[src/rtl/bram_stream_logger_if.sv]
`default_nettype none
// ============================================================================
// Module   : bram_stream_logger_if
// Brief    : Wishbone classic write-master bundle between logger and blockram.
// Revision : 1.0
// ============================================================================
interface bram_stream_logger_if;
  logic        wb_cyc_o;
  logic        wb_stb_o;
  logic        wb_we_o;
  logic [3:0]  wb_sel_o;
  logic [31:0] wb_adr_o;
  logic [31:0] wb_dat_o;
  logic        wb_ack_i;

  modport master (
    output wb_cyc_o, wb_stb_o, wb_we_o, wb_sel_o, wb_adr_o, wb_dat_o,
    input  wb_ack_i
  );

  modport slave (
    input  wb_cyc_o, wb_stb_o, wb_we_o, wb_sel_o, wb_adr_o, wb_dat_o,
    output wb_ack_i
  );
endinterface
`default_nettype wire

[src/rtl/bram_stream_logger.sv]
`default_nettype none
// ============================================================================
// Module   : bram_stream_logger
// Brief    : Packs NCH sigma-delta bitstreams into words and writes them to
//            blockram as a Wishbone master. Option macro: BRAM_LOG_TEST_PATTERN_EN
// Revision : 1.0
// ============================================================================
module bram_stream_logger #(
  parameter int NCH         = 4,
  parameter int WORD_W      = 32,
  parameter int DEPTH       = 2048,
  parameter int ADR_W       = 11,
  parameter int ACK_TIMEOUT = 15
) (
  input  logic                 wb_clk_i,
  input  logic                 reset,
  input  logic                 adc_clk,
  input  logic [NCH-1:0]       adc_dat,
  input  logic                 arm,
  input  logic                 circ,
  bram_stream_logger_if.master wb,
  output logic [ADR_W-1:0]     wr_ptr,
  output logic                 done,
  output logic                 wrapped,
  output logic                 overrun,
  output logic                 bus_err
);

  localparam int CH_W  = $clog2(NCH + 1);
  localparam int TMR_W = $clog2(ACK_TIMEOUT + 1);
  localparam int BC_W  = $clog2(WORD_W);
  localparam logic [3:0] BUS_SEL = (WORD_W == 32) ? 4'hF : 4'h3;

  typedef enum logic [1:0] {
    IDLE = 2'd0,
    REQ  = 2'd1,
    ACK  = 2'd2,
    GAP  = 2'd3
  } state_t;

  state_t state, state_nx;

  logic           clk_s1, clk_s2, clk_s3;
  logic [NCH-1:0] dat_s1, dat_s2;
  logic           adc_edge;

  logic             cap_en;
  logic             circ_mode;
  logic             arm_q;
  logic             pending;
  logic [BC_W-1:0]  bit_cnt;
  logic [CH_W-1:0]  ch;
  logic [TMR_W-1:0] timer;

  logic [WORD_W-1:0] sr      [NCH];
  logic [WORD_W-1:0] sr_nx   [NCH];
  logic [WORD_W-1:0] holding [NCH];

  logic        apply_arm;
  logic        shift_en;
  logic        frame_end;
  logic        frame_take;
  logic        timed_out;
  logic        word_end;
  logic        gap_clear;
  logic [31:0] bus_dat;

  // Two flops per input, third flop on adc_clk only for edge detection.
  always_ff @(posedge wb_clk_i or posedge reset) begin
    if (reset) begin
      clk_s1 <= 1'b0;
      clk_s2 <= 1'b0;
      clk_s3 <= 1'b0;
      dat_s1 <= '0;
      dat_s2 <= '0;
    end else begin
      clk_s1 <= adc_clk;
      clk_s2 <= clk_s1;
      clk_s3 <= clk_s2;
      dat_s1 <= adc_dat;
      dat_s2 <= dat_s1;
    end
  end

  assign adc_edge = clk_s2 & ~clk_s3;

  for (genvar i = 0; i < NCH; i++) begin : g_chan
    assign sr_nx[i] = WORD_W'({dat_s2[i], sr[i]} >> 1);
  end

  always_comb begin
    apply_arm  = (arm | arm_q) & ((state == IDLE) | (state == GAP));
    timed_out  = (state == ACK) & ~wb.wb_ack_i & (timer == TMR_W'(ACK_TIMEOUT - 1));
    word_end   = (state == ACK) & (wb.wb_ack_i | timed_out);
    shift_en   = adc_edge & cap_en & ~apply_arm;
    frame_end  = shift_en & (bit_cnt == BC_W'(WORD_W - 1));
    frame_take = frame_end & ~pending;
    state_nx   = state;
    gap_clear  = 1'b0;
    case (state)
      IDLE: begin
        if (!apply_arm && cap_en && pending) state_nx = REQ;
      end
      REQ: state_nx = ACK;
      ACK: begin
        if (word_end) state_nx = GAP;
      end
      GAP: begin
        state_nx = IDLE;
        if (!apply_arm) begin
          if (cap_en && (ch < CH_W'(NCH))) state_nx = REQ;
          else                             gap_clear = 1'b1;
        end
      end
      default: state_nx = IDLE;
    endcase
  end

  always_ff @(posedge wb_clk_i or posedge reset) begin
    if (reset) state <= IDLE;
    else       state <= state_nx;
  end

  always_ff @(posedge wb_clk_i or posedge reset) begin
    if (reset) begin
      for (int i = 0; i < NCH; i++) begin
        sr[i]      <= '0;
        holding[i] <= '0;
      end
    end else begin
      for (int i = 0; i < NCH; i++) begin
        if (shift_en)   sr[i]      <= sr_nx[i];
        if (frame_take) holding[i] <= sr_nx[i];
      end
    end
  end

  // An arm seen during a bus cycle is parked in arm_q until the cycle ends.
  always_ff @(posedge wb_clk_i or posedge reset) begin
    if (reset) begin
      cap_en    <= 1'b0;
      circ_mode <= 1'b0;
      arm_q     <= 1'b0;
      pending   <= 1'b0;
      bit_cnt   <= '0;
      ch        <= '0;
      wr_ptr    <= '0;
      done      <= 1'b0;
      wrapped   <= 1'b0;
      overrun   <= 1'b0;
      bus_err   <= 1'b0;
    end else if (apply_arm) begin
      cap_en    <= 1'b1;
      circ_mode <= circ;
      arm_q     <= 1'b0;
      pending   <= 1'b0;
      bit_cnt   <= '0;
      ch        <= '0;
      wr_ptr    <= '0;
      done      <= 1'b0;
      wrapped   <= 1'b0;
      overrun   <= 1'b0;
      bus_err   <= 1'b0;
    end else begin
      if (arm) arm_q <= 1'b1;
      if (shift_en) bit_cnt <= frame_end ? '0 : bit_cnt + 1'b1;
      if (frame_end && pending) overrun <= 1'b1;
      if (word_end) begin
        ch <= ch + 1'b1;
        if (timed_out) bus_err <= 1'b1;
        if (wr_ptr == ADR_W'(DEPTH - 1)) begin
          if (circ_mode) begin
            wr_ptr  <= '0;
            wrapped <= 1'b1;
          end else begin
            done    <= 1'b1;
            cap_en  <= 1'b0;
          end
        end else begin
          wr_ptr <= wr_ptr + 1'b1;
        end
      end
      if (gap_clear) begin
        ch      <= '0;
        pending <= 1'b0;
      end
      if (frame_take) pending <= 1'b1;
    end
  end

`ifdef BRAM_LOG_TEST_PATTERN_EN
  logic [7:0] frame_count;
  logic [7:0] hold_fc;

  always_ff @(posedge wb_clk_i or posedge reset) begin
    if (reset) begin
      frame_count <= '0;
      hold_fc     <= '0;
    end else if (apply_arm) begin
      frame_count <= '0;
    end else if (frame_take) begin
      hold_fc     <= frame_count;
      frame_count <= frame_count + 1'b1;
    end
  end

  assign bus_dat = {4'(ch), 4'h0, hold_fc, 16'hEF01};
`else
  logic [WORD_W-1:0] cur_word;

  always_comb begin
    cur_word = '0;
    for (int i = 0; i < NCH; i++) begin
      if (ch == CH_W'(i)) cur_word = holding[i];
    end
  end

  assign bus_dat = 32'(cur_word);
`endif

  // Bus outputs are registered: loaded in REQ, frozen through ACK.
  always_ff @(posedge wb_clk_i or posedge reset) begin
    if (reset) begin
      wb.wb_cyc_o <= 1'b0;
      wb.wb_stb_o <= 1'b0;
      wb.wb_we_o  <= 1'b0;
      wb.wb_sel_o <= '0;
      wb.wb_adr_o <= '0;
      wb.wb_dat_o <= '0;
      timer       <= '0;
    end else begin
      case (state)
        REQ: begin
          wb.wb_cyc_o <= 1'b1;
          wb.wb_stb_o <= 1'b1;
          wb.wb_we_o  <= 1'b1;
          wb.wb_sel_o <= BUS_SEL;
          wb.wb_adr_o <= 32'({wr_ptr, 2'b00});
          wb.wb_dat_o <= bus_dat;
          timer       <= '0;
        end
        ACK: begin
          if (word_end) begin
            wb.wb_cyc_o <= 1'b0;
            wb.wb_stb_o <= 1'b0;
            wb.wb_we_o  <= 1'b0;
            wb.wb_sel_o <= '0;
            wb.wb_adr_o <= '0;
            wb.wb_dat_o <= '0;
          end else begin
            timer <= timer + 1'b1;
          end
        end
        default: ;
      endcase
    end
  end

endmodule
`default_nettype wire

[src/flat_wrapper.sv]
// flat-port wrapper written by rule: the top's interface ports become plain ports
module bram_stream_logger_flat 
#(
  parameter int NCH         = 4,
  parameter int WORD_W      = 32,
  parameter int DEPTH       = 2048,
  parameter int ADR_W       = 11,
  parameter int ACK_TIMEOUT = 15
)
  (wb_clk_i, reset, adc_clk, adc_dat, arm, circ, wr_ptr, done, wrapped, overrun, bus_err, wb_wb_cyc_o, wb_wb_stb_o, wb_wb_we_o, wb_wb_sel_o, wb_wb_adr_o, wb_wb_dat_o, wb_wb_ack_i);
  bram_stream_logger_if wb_i ();
  input  logic wb_clk_i;
  input  logic reset;
  input  logic adc_clk;
  input  logic [NCH-1:0] adc_dat;
  input  logic arm;
  input  logic circ;
  output logic [ADR_W-1:0] wr_ptr;
  output logic done;
  output logic wrapped;
  output logic overrun;
  output logic bus_err;
  output wire logic [$bits(wb_i.wb_cyc_o)-1:0] wb_wb_cyc_o;
  output wire logic [$bits(wb_i.wb_stb_o)-1:0] wb_wb_stb_o;
  output wire logic [$bits(wb_i.wb_we_o)-1:0] wb_wb_we_o;
  output wire logic [$bits(wb_i.wb_sel_o)-1:0] wb_wb_sel_o;
  output wire logic [$bits(wb_i.wb_adr_o)-1:0] wb_wb_adr_o;
  output wire logic [$bits(wb_i.wb_dat_o)-1:0] wb_wb_dat_o;
  input wire logic [$bits(wb_i.wb_ack_i)-1:0] wb_wb_ack_i;
  assign wb_wb_cyc_o = wb_i.wb_cyc_o;
  assign wb_wb_stb_o = wb_i.wb_stb_o;
  assign wb_wb_we_o = wb_i.wb_we_o;
  assign wb_wb_sel_o = wb_i.wb_sel_o;
  assign wb_wb_adr_o = wb_i.wb_adr_o;
  assign wb_wb_dat_o = wb_i.wb_dat_o;
  assign wb_i.wb_ack_i = wb_wb_ack_i;
  bram_stream_logger #(.NCH(NCH), .WORD_W(WORD_W), .DEPTH(DEPTH), .ADR_W(ADR_W), .ACK_TIMEOUT(ACK_TIMEOUT)) u_core (.wb_clk_i(wb_clk_i), .reset(reset), .adc_clk(adc_clk), .adc_dat(adc_dat), .arm(arm), .circ(circ), .wb(wb_i), .wr_ptr(wr_ptr), .done(done), .wrapped(wrapped), .overrun(overrun), .bus_err(bus_err));
endmodule
[config.mk]
export PLATFORM = ihp-sg13g2
export DESIGN_NAME = bram_stream_logger_flat
export DESIGN_NICKNAME = d
export VERILOG_FILES = /design/src/rtl/bram_stream_logger_if.sv /design/src/rtl/bram_stream_logger.sv /design/src/flat_wrapper.sv
export SDC_FILE = /design/constraint.sdc
export NUM_CORES = 1
export LEC_CHECK = 0
export BUFFER_PORTS_ARGS = -buffer_cell sg13g2_buf_2
export CAP_MARGIN = 20
export CORE_ASPECT_RATIO = 1.2
export CORE_MARGIN = 25
export CORE_UTILIZATION = 40
export DETAILED_ROUTE_END_ITERATION = 16
export PLACE_DENSITY_LB_ADDON = 0.1
export SLEW_MARGIN = 20
export SYNTH_ARGS = -nofsm -noshare
export SYNTH_HDL_FRONTEND = slang
export SYNTH_SLANG_ARGS = --single-unit
export TNS_END_PERCENT = 1
[constraint.sdc]
create_clock -name wb_clk_i -period 8.5 [get_ports wb_clk_i]
set_input_delay 1.275 -clock wb_clk_i [delete_from_list [all_inputs] [get_ports wb_clk_i]]
set_output_delay 1.275 -clock wb_clk_i [all_outputs]
set_load 0.01 [all_outputs]
==> results.cfg, run 1 <==
[clock_tree]
worst_skew_pair.late_latency_ns = 0.27
number_of_buffers_inserted_by_hold_repair_at_cts = 0
number_of_gates_resized_after_cts = 0
cts_tree = built
cts_setup_buffers = 0
cts_sinks = 340
htree_num_levels = 3
clockRootBuffer = sg13g2_buf_16
path_clk_slew_ns = 0.02
clockBufferDepth = 3
cts_buffers = 52

[global_route]
grt_start_max_net_pins = 9
antenna_found_initial = 0
top_usage_layer = Metal2
global_routing_usage_summed_across_all_routing_layers_pct = 6.197
grt_pass1_wl_um = 71360
use_metal2_pct = 14.88
number_of_global_route_vias_before_repair = 9966
metal3_usage_pct = 10.31
grt.overflow.total = 0
global_route_metal4_usage_pct = 0.05708

[placed_design]
place_ws_ns = 5.232
place.detailed.instances = 1360
number_of_port_buffers = 74
dpl.hpwl_um = 34480
place_congestion = 0.5068

[synth]
postSynthAreaPerCell_um2 = 22.26
syn_area_um2 = 27360
synth.area.top_cells = sg13g2_dfrbpq_1, sg13g2_mux2_1, sg13g2_o21ai_1
synth.top_cell.area_share_pct = 60.88
synth_compound_area_share_pct = 4.065
ys_seq_elements = 340
synth_largest_area_cell = sg13g2_dfrbpq_1
muxShareOfSynthArea_pct = 17.24
fraction_of_synthesized_cell_area_in_xor_and_xnor_cells_pct = 0.3183
ys.warnings.count = 1
ys_top_cells_by_count = sg13g2_dfrbpq_1, sg13g2_mux2_1, sg13g2_inv_1, sg13g2_o21ai_1, sg13g2_buf_1
synth-simple-area-share_pct = 10.42
synth.yosys.seq_area_share_pct = 60.88
dominantRegCellSynth = sg13g2_dfrbpq_1
synth.distinct_cells = 31
synthCells = 1229
main_combinational_cell_family_by_area_after_synthesis = multiplexers
synth_most_common_cell = sg13g2_dfrbpq_1

[critical_path]
critical_path_peak_fanout = 8
worstSetupEndpointType = flop
timing.critical_path.from_type = primary input
path_class = primary input to flop
cp_data_required_time_ns = 8.65
crit_arrival_ns = 3.12

[outcome]
outcome = finished clean

[detailed_routing]
drtIter0Drc = 363
drtPass1Iterations = 6
routed_wire_length_per_instance_um = 32.25
detail_route.vias_per_cell = 6.259
detail-route-antenna-nets = 0
wirelength_um = 45740
drc_errors = 0
vias = 8875

[pwr]
power_density_cells_nw_per_um2 = 143.9
power.total_mw = 4.381
max-vdd-ir-drop_v = 0.001827
power.static_leakage_nw = 2509

[timing]
timing_max_transition_violations_final = 0
rsz0062_at_grt = no
share_of_the_clock_period_used_by_the_worst_path_pct = 34.92
skew_ns = 0.006643
final.min_clock_period_ns = 2.969
relSlewSlack_pct = 69.91
finalSetupViolCount = 0
worst-slew-pin-transition_ns = 0.7545
drv_fanout = 0
timing_hold_violations_final = 0
layout_setup_ws_ns = 5.531
maxClockFrequency_mhz = 336.9
setup_total_negative_slack_ns = 0

[die]
fp.dieH_um = 336.5
initial_utilization_pct = 40.53
core_area_um2 = 67500
io-pin-count = 96
placement_rows = 75
dieWidth_um = 288.7
tapcell.inserted = 0
die_area_um2 = 97150

[final_layout]
non_filler_cells_final = 1418
filler_cell_count = 3837
growth_of_design_area_from_synthesis_to_finish_pct = 11.31
antenna_cells = 0
nets = 1424
post_route_cells_drive_above_1_share_pct = 9.450

[worst_hold_path]
hp-class = flop to flop

[job]
maxCapViolCount = 0
-- layer usage --
metal	up-vias	wire length, um
Metal1	4832	-
Metal4	2	637
Metal3	67	21470
Metal5	-	5
Metal2	3974	23620
-- cells in the final DEF, fill, tap and decap left out, drive strengths merged, types with 8 or more instances in the layout --
cell | Yosys | layout
inv | 89 | 90
a21oi | 13 | 13
nor2 | 50 | 50
dfrbpq | 340 | 340
buf | 118 | 286
tielo | 1 | 21
a221oi | 11 | 11
nor3 | 37 | 37
o21ai | 83 | 83
mux2 | 260 | 260
and3 | 36 | 36
nand2 | 30 | 30
nand4 | 9 | 9
nand3 | 8 | 8
nor4 | 35 | 35
and2 | 74 | 74
-- stage by stage --
step | hold WS (ns) | area, um^2 | util [%]
3_5_place_dp | 0.1842 | 27860 | 41.27
3_3_place_gp | 0.1839 | 27860 | 41.27
2_1_floorplan | 0.1836 | 27500 | -
6_report | 0.1909 | 30450 | 45.12
5_1_grt | 0.1937 | 30450 | 45.12
4_1_cts | 0.1906 | 30450 | 45.12
-- layout make-up --
| type | instances | area, um^2 | share of cell area [%] |
|---|---|---|---|
| Clock buffer | 57 | 2586 | 8.490 |
| Clock inverter | 1 | 10.89 | 0.03575 |
| Inverter | 89 | 484.4 | 1.591 |
| Multi-Input combinational cell | 681 | 8767 | 28.79 |
| Sequential cell | 340 | 16660 | 54.69 |
| Tie cell | 21 | 152.4 | 0.5005 |
| Timing Repair Buffer | 229 | 1796 | 5.898 |
-- critical path, stage by stage --
cell and delay [ns]:
sg13g2_buf_2 0.06, sg13g2_or2_1 0.19, sg13g2_nand2_1 0.09, sg13g2_nand4_1 0.49, sg13g2_buf_1 0.27, sg13g2_buf_1 0.19
sg13g2_buf_1 0.17, sg13g2_buf_1 0.21, sg13g2_mux2_1 0.18
-- path summary, 6_finish.rpt --
check                                                 from                             end  slack [ns]  cells past startpoint
worst max-delay path                                   arm  u_core.holding[95]$_DFFE_PP0P_        5.53                      9
worst min-delay path            u_core.dat_s1[1]$_DFF_PP0_      u_core.dat_s2[1]$_DFF_PP0_        0.19                      0
worst max register to register   u_core.cap_en$_DFFE_PP0P_  u_core.holding[95]$_DFFE_PP0P_        6.07                      8
worst min register to register  u_core.dat_s1[1]$_DFF_PP0_      u_core.dat_s2[1]$_DFF_PP0_        0.19                      0
max in group asynchronous                            reset        u_core.ch[1]$_DFFE_PP0P_        5.58                      9
min in group asynchronous                            reset      u_core.dat_s1[1]$_DFF_PP0_        1.32                      2
-- report_power, final --
part	internal [mW]	switching, mW	total (mW)
registers	2.37	0.0811	2.45
logic	0.190	0.289	0.479
clock network	0.975	0.471	1.45
total	3.54	0.841	4.38
-- logic make-up (layout without fill, tap and decap cells) --
family / count (synthesis) / in the layout
muxes: 260 / 260
xor gates and xnor gates: 6 / 6
DFF: 340 / 340
AOI/OAI and AO/OA: 114 / 114
other: 1 / 21
and+or+nand+nor: 301 / 301
buffers and inverters: 207 / 376
-- flip-flops by register name, indices dropped and copies added (netlist names), 2 cells and up --
register / cells
u_core.state: 2
u_core.holding: 128
u_core.wb.wb_adr_o: 11
u_core.ch: 3
u_core.dat_s2: 4
u_core.sr: 124
u_core.wb.wb_dat_o: 32
u_core.wr_ptr: 11
u_core.dat_s1: 4
u_core.bit_cnt: 5
u_core.timer: 4
(Power assumes the default switching activity.)
==> run 2: changes to the inputs <==
ABC_AREA = 1   (was unset)
clock period = 2.9 ns   (was 8.5 ns; I/O delays follow)
==> run 2 against run 1 <==
Effect of this change:
- sequential power rose to 3.0 times the previous value
- total power rose to 2.9 times the previous value
- clock power increased to 2.8 times the previous value
- area after synthesis down 4.6%
- critical path depth increased by 2
- clock skew about the same
- wire length grew 5.7%
- utilization is 1.4 points higher
- count of clock-buffer cells in the layout unchanged
- via count is 11% higher
- final cell count increased by 9.9%
==> results.cfg, run 2 <==
[synth]
ys_seq_elements = 340
syn_area_um2 = 26100
synth.distinct_cells = 23
synthCells = 1336
synth.yosys.seq_area_share_pct = 63.83
ys.warnings.count = 1
dominantRegCellSynth = sg13g2_dfrbpq_1
ys_top_cells_by_count = sg13g2_dfrbpq_1, sg13g2_nand2_1, sg13g2_nand3_1, sg13g2_mux2_1, sg13g2_buf_1
synth_largest_area_cell = sg13g2_dfrbpq_1
synth.area.top_cells = sg13g2_dfrbpq_1, sg13g2_mux2_1, sg13g2_nand2_1
synth_most_common_cell = sg13g2_dfrbpq_1
postSynthAreaPerCell_um2 = 19.53
synth.top_cell.area_share_pct = 63.83

[die]
fp.dieH_um = 329.8
initial_utilization_pct = 40.71
dieWidth_um = 283.2
die_area_um2 = 93390
io-pin-count = 96
core_area_um2 = 64110
placement_rows = 73
tapcell.inserted = 0

[timing]
rsz0062_at_grt = no
timing_hold_violations_final = 0
skew_ns = 0.007111
relSlewSlack_pct = 62.68
timing_max_transition_violations_final = 0
worst-slew-pin-transition_ns = 0.9358
drv_fanout = 0
layout_setup_ws_ns = 0.6295
maxClockFrequency_mhz = 440.4
setup_total_negative_slack_ns = 0
share_of_the_clock_period_used_by_the_worst_path_pct = 78.29
final.min_clock_period_ns = 2.270
finalSetupViolCount = 0

[clock_tree]
clockBufferDepth = 3
worst_skew_pair.late_latency_ns = 0.32
number_of_gates_resized_after_cts = 0
path_clk_slew_ns = 0.03
cts_sinks = 340
cts_tree = built
cts_buffers = 52
htree_num_levels = 3
cts_setup_buffers = 0
number_of_buffers_inserted_by_hold_repair_at_cts = 0
clockRootBuffer = sg13g2_buf_8

[critical_path]
critical_path_peak_fanout = 8
timing.critical_path.from_type = flop
worstSetupEndpointType = flop
slowest_stage = sg13g2_nor3_1
timing.critical_path.cells = xnor2_1 > nand2_2 > nand3_1 > nor3_2 > nand2_1 > nor3_1 > buf_1 > buf_1 > buf_1 > nand3_1 > nand2_1
worst-r2r-cell-count = 11
path_class = flop to flop
critical-path-top-cell-by-count = sg13g2_buf_1
critical-path-max-stage-delay_ns = 0.28
crit_arrival_ns = 2.47
cp_data_required_time_ns = 3.10

[final_layout]
antenna_cells = 0
filler_cell_count = 3655
post_route_cells_drive_above_1_share_pct = 9.820
reg_with_most_ffs = u_core.holding
largest_registers = u_core.holding (128), u_core.sr (124), u_core.wb.wb_dat_o (32)
nets = 1564
growth_of_design_area_from_synthesis_to_finish_pct = 14.37
layout.cells.most_common = sg13g2_dfrbpq_1
largest_reg_flops = 128
final_cell_mix = sg13g2_dfrbpq_1, sg13g2_nand2_1, sg13g2_buf_1, sg13g2_nand3_1, sg13g2_mux2_1

[placed_design]
place_ws_ns = 0.4515
number_of_port_buffers = 74
dpl.hpwl_um = 35900
place_congestion = 0.5090

[global_route]
grt_start_max_net_pins = 9
global_routing_usage_summed_across_all_routing_layers_pct = 6.780
grt_pass1_wl_um = 75340
number_of_global_route_vias_before_repair = 10690
grt.overflow.total = 0
antenna_found_initial = 0

[detailed_routing]
vias = 9841
routed_wire_length_per_instance_um = 31.04
drtIter0Drc = 431
drtPass1Iterations = 4
wirelength_um = 48360
detail-route-antenna-nets = 0
drc_errors = 0
detail_route.vias_per_cell = 6.316

[pwr]
power.static_leakage_nw = 2326
power_density_cells_nw_per_um2 = 432.1
max-vdd-ir-drop_v = 0.01228

[worst_hold_path]
number_of_cells_traversed_by_the_worst_hold_path = 0
hp-class = flop to flop

[job]
maxCapViolCount = 0

[outcome]
outcome = finished clean
==> run 2: cell type report <==
cell class                 count  area, um^2  share of cell area [%]
sequential                   340       16660                   55.80
inverter                      41       228.6                  0.7659
clock buffer                  57        2390                   8.006
clock inverter                 1       10.89                 0.03647
multi-input combinational    835        8286                   27.76
timing repair buffer         263        2125                   7.118
tie                           21       152.4                  0.5106
==> run 2: logic make-up (layout without fill, tap and decap cells) <==
kind of cell | Yosys count | count (layout) | synth area share, %
AND/OR/NAND/NOR | 537 | 537 | 16.55
multiplexers | 124 | 124 | 8.622
other | 1 | 21 | 0.02781
XOR/XNOR | 4 | 4 | 0.2225
AO/OA/AOI/OAI | 170 | 170 | 6.352
flip-flops | 340 | 340 | 63.83
buffers and inverters | 160 | 362 | 4.401
==> run 2: path summary, 6_finish.rpt <==
| check | slack (ns) | from | end |
|---|---|---|---|
| max in group asynchronous | 1.63 | reset | u_core.holding[40]$_DFFE_PP0P_ |
| hold / removal | 0.19 | u_core.dat_s1[2]$_DFF_PP0_ | u_core.dat_s2[2]$_DFF_PP0_ |
| hold reg to reg | 0.19 | u_core.dat_s1[2]$_DFF_PP0_ | u_core.dat_s2[2]$_DFF_PP0_ |
| setup / recovery | 0.63 | u_core.state[0]$_DFFE_PP0P_ | u_core.holding[0]$_DFFE_PP0P_ |
| min in group asynchronous | 0.36 | reset | u_core.sr[118]$_DFFE_PP0P_ |
| setup reg to reg | 0.63 | u_core.state[0]$_DFFE_PP0P_ | u_core.holding[0]$_DFFE_PP0P_ |
==> run 2: per-layer routing <==
layer | routed length [um] | global-route usage, % | vias to the layer above
Metal5 | 8 | 0 | -
Metal4 | 344 | 0 | 2
Metal3 | 22020 | 11.04 | 69
Metal2 | 25990 | 16.66 | 4551
Metal1 | - | - | 5219
==> run 2: stage by stage <==
stage	instances	cell area [um^2]	utilization [%]	power, mW	hold WS (ns)
floorplan	1356	26250	-	8.341	0.1836
global placement	1500	27450	42.82	8.978	0.1854
CTS	1558	29850	46.56	12.99	0.1637
global route	1558	29850	46.56	13.35	0.1454
detailed placement	1500	27450	42.82	8.991	0.1842
finish	1558	29850	46.56	12.90	0.1913
==> run 2: power breakdown <==
part / total, mW / switching [mW] / internal (mW)
Combinational: 1.57 / 0.969 / 0.602
Clock: 4.00 / 1.37 / 2.62
Sequential: 7.33 / 0.287 / 7.05
Total: 12.9 / 2.63 / 10.3
==> run 2: worst max-delay path, delay by kind of cell (launching register included) <==
| family | cells | cell delay, ns |
|---|---|---|
| XOR/XNOR | 1 | 0.27 |
| buffers and inverters | 3 | 0.69 |
| flip-flops | 1 | 0.21 |
| AND/OR/NAND/NOR | 7 | 0.96 |
==> run 3: changes to the inputs <==
clock period = 2.4 ns   (was 2.9 ns; I/O delays follow)
==> run 3 against run 2 <==
Effect of this change:
- die area unchanged
- worst setup slack improved by 0.0016 ns
- register-to-register slack about the same
- global-route usage increased by 0.21 points
- count of clock-buffer cells in the layout unchanged
- non-clock buffer count increased by 16
- first-iteration DRC count decreased by 13%
- design area increased by 0.30%
- total power increased by 21%
- combinational power increased by 22%
- clock power increased by 21%
- worst hold slack got worse by 0.070 ns
- largest power group unchanged
==> results.cfg, run 3 (synthesis gave the netlist of run 2 again) <==
[outcome]
outcome = finished clean

[timing]
final.hold.worst_slack_ns = 0.1211
final.min_clock_period_ns = 1.769
finalSetupViolCount = 0
skew_ns = 0.006758
rsz0062_at_grt = no
timing_hold_violations_final = 0
relSlewSlack_pct = 74.67
worst-slew-pin-transition_ns = 0.6352
timing_max_transition_violations_final = 0
share_of_the_clock_period_used_by_the_worst_path_pct = 73.70
setup_total_negative_slack_ns = 0
drv_fanout = 0
maxClockFrequency_mhz = 565.3

[pwr]
pwr-share-clk_pct = 31.0
sw_frac_of_total_pct = 20.45
max-vdd-ir-drop_v = 0.009932
power.total_mw = 15.61
combPwrFrac_pct = 12.3
power_density_cells_nw_per_um2 = 521.2
seqPwrFrac_pct = 56.8
power.static_leakage_nw = 2296
internal_power_mw = 12.41
switching_power_mw = 3.191

[final_layout]
final_cell_mix = sg13g2_dfrbpq_1, sg13g2_nand2_1, sg13g2_buf_1, sg13g2_nand3_1, sg13g2_mux2_1
nets = 1580
reg_with_most_ffs = u_core.holding
antenna_cells = 0
post_route_cells_drive_above_1_share_pct = 9.720
layout.cell_area.non_filler_um2 = 29940
largest_reg_flops = 128
growth_of_design_area_from_synthesis_to_finish_pct = 14.72
filler_cell_count = 3737
layout.cells.most_common = sg13g2_dfrbpq_1
largest_registers = u_core.holding (128), u_core.sr (124), u_core.wb.wb_dat_o (32)

[global_route]
global_routing_usage_summed_across_all_routing_layers_pct = 6.987
grt.overflow.total = 0
number_of_global_route_vias_before_repair = 10800
grt_start_max_net_pins = 9
antenna_found_initial = 0
grt_pass1_wl_um = 77080

[critical_path]
critical-path-top-cell-by-count = sg13g2_nand2_1
critical_path_peak_fanout = 8
timing.critical_path.cells = xnor2_1 > nand2_2 > nand3_1 > nor3_2 > nand2_1 > nor3_1 > nand2_1 > buf_1 > buf_1 > nand2_1 > nand2_1
critical-path-max-stage-delay_ns = 0.25
timing.critical_path.from_type = flop
worstSetupEndpointType = flop
slowest_stage = sg13g2_nand2_1
crit_arrival_ns = 1.98
cp_data_required_time_ns = 2.61
path_class = flop to flop

[placed_design]
number_of_port_buffers = 74
placedInstanceArea_um2 = 27540
dpl.hpwl_um = 36600
place_congestion = 0.5099

[die]
initial_utilization_pct = 40.71
placement_rows = 73
dieWidth_um = 283.2
io-pin-count = 96
die_area_um2 = 93390
tapcell.inserted = 0
core_area_um2 = 64110
fp.dieH_um = 329.8

[detailed_routing]
wirelength_um = 49460
detail_route.vias_per_cell = 6.292
routed_wire_length_per_instance_um = 31.42
drc_errors = 0
detail-route-antenna-nets = 0
drtIter0Drc = 377
vias = 9904
drtPass1Iterations = 5

[clock_tree]
number_of_buffers_inserted_by_hold_repair_at_cts = 0
number_of_gates_resized_after_cts = 0
clockRootBuffer = sg13g2_buf_8
cts_sinks = 340
cts_setup_buffers = 0
path_clk_slew_ns = 0.03
htree_num_levels = 3
cts_buffers = 52
worst_skew_pair.late_latency_ns = 0.33
clockBufferDepth = 3
cts_tree = built

[job]
maxCapViolCount = 0

[worst_hold_path]
hp-class = primary input to flop
==> run 3: cell types whose count changed in the layout (fill, tap and decap cells not counted), sizes merged <==
| cell | before | now |
|---|---|---|
| buf | 320 | 336 |
==> run 3: cell type report <==
class,instances,area (um^2),area share (%)
Timing Repair Buffer,279,2215,7.400
Sequential cell,340,16660,55.63
Inverter,41,228.6,0.7636
Multi-Input combinational cell,835,8286,27.68
Clock buffer,57,2390,7.981
Tie cell,21,152.4,0.5091
Clock inverter,1,10.89,0.03636
==> run 3: worst paths after layout <==
kind | slack (ns) | cells after the start | from | to
worst max-delay path | 0.63 | 11 | u_core.state[0]$_DFFE_PP0P_ | u_core.holding[50]$_DFFE_PP0P_
worst min-delay path | 0.12 | 1 | adc_dat[3] | u_core.dat_s1[3]$_DFF_PP0_
worst max register to register | 0.63 | 11 | u_core.state[0]$_DFFE_PP0P_ | u_core.holding[50]$_DFFE_PP0P_
worst min register to register | 0.19 | 0 | u_core.dat_s1[3]$_DFF_PP0_ | u_core.dat_s2[3]$_DFF_PP0_
max in group asynchronous | 1.35 | 6 | reset | u_core.sr[35]$_DFFE_PP0P_
min in group asynchronous | 0.26 | 2 | reset | u_core.sr[118]$_DFFE_PP0P_
==> run 3: worst max-delay path: cells and delay by family (launching register included) <==
kind | cells | cell delay, ns
AND/OR/NAND/NOR | 8 | 0.89
buffers and inverters | 2 | 0.42
flip-flops | 1 | 0.20
XOR/XNOR | 1 | 0.13
==> run 3: layer usage <==
| layer | wire (um) | up-vias | track usage, % | share of wire (%) |
|---|---|---|---|---|
| Metal1 | - | 5248 | - | - |
| Metal2 | 26950 | 4589 | 17.36 | 54 |
| Metal3 | 22150 | 65 | 11.23 | 45 |
| Metal4 | 350 | 2 | 0 | 0.71 |
| Metal5 | 4 | - | 0 | 0.0081 |
==> run 3: power groups by stage <==
| stage | sequential (mW) | combinational (mW) | clock, mW |
|---|---|---|---|
| floorplan | 8.81 | 1.27 | 0 |
| global placement | 8.94 | 1.93 | 0 |
| detailed placement | 8.94 | 1.94 | 0 |
| CTS | 8.87 | 1.95 | 4.90 |
| global route | 8.93 | 2.14 | 5.10 |
| finish | 8.86 | 1.91 | 4.83 |
==> run 3: per-stage QoR <==
stage               std cells  util (%)  setup slack, ns
floorplan                1356         -           0.3560
global placement         1516     42.96           0.4373
detailed placement       1516     42.96           0.3968
CTS                      1574     46.70           0.6032
global route             1574     46.70           0.4004
finish                   1574     46.70           0.6312
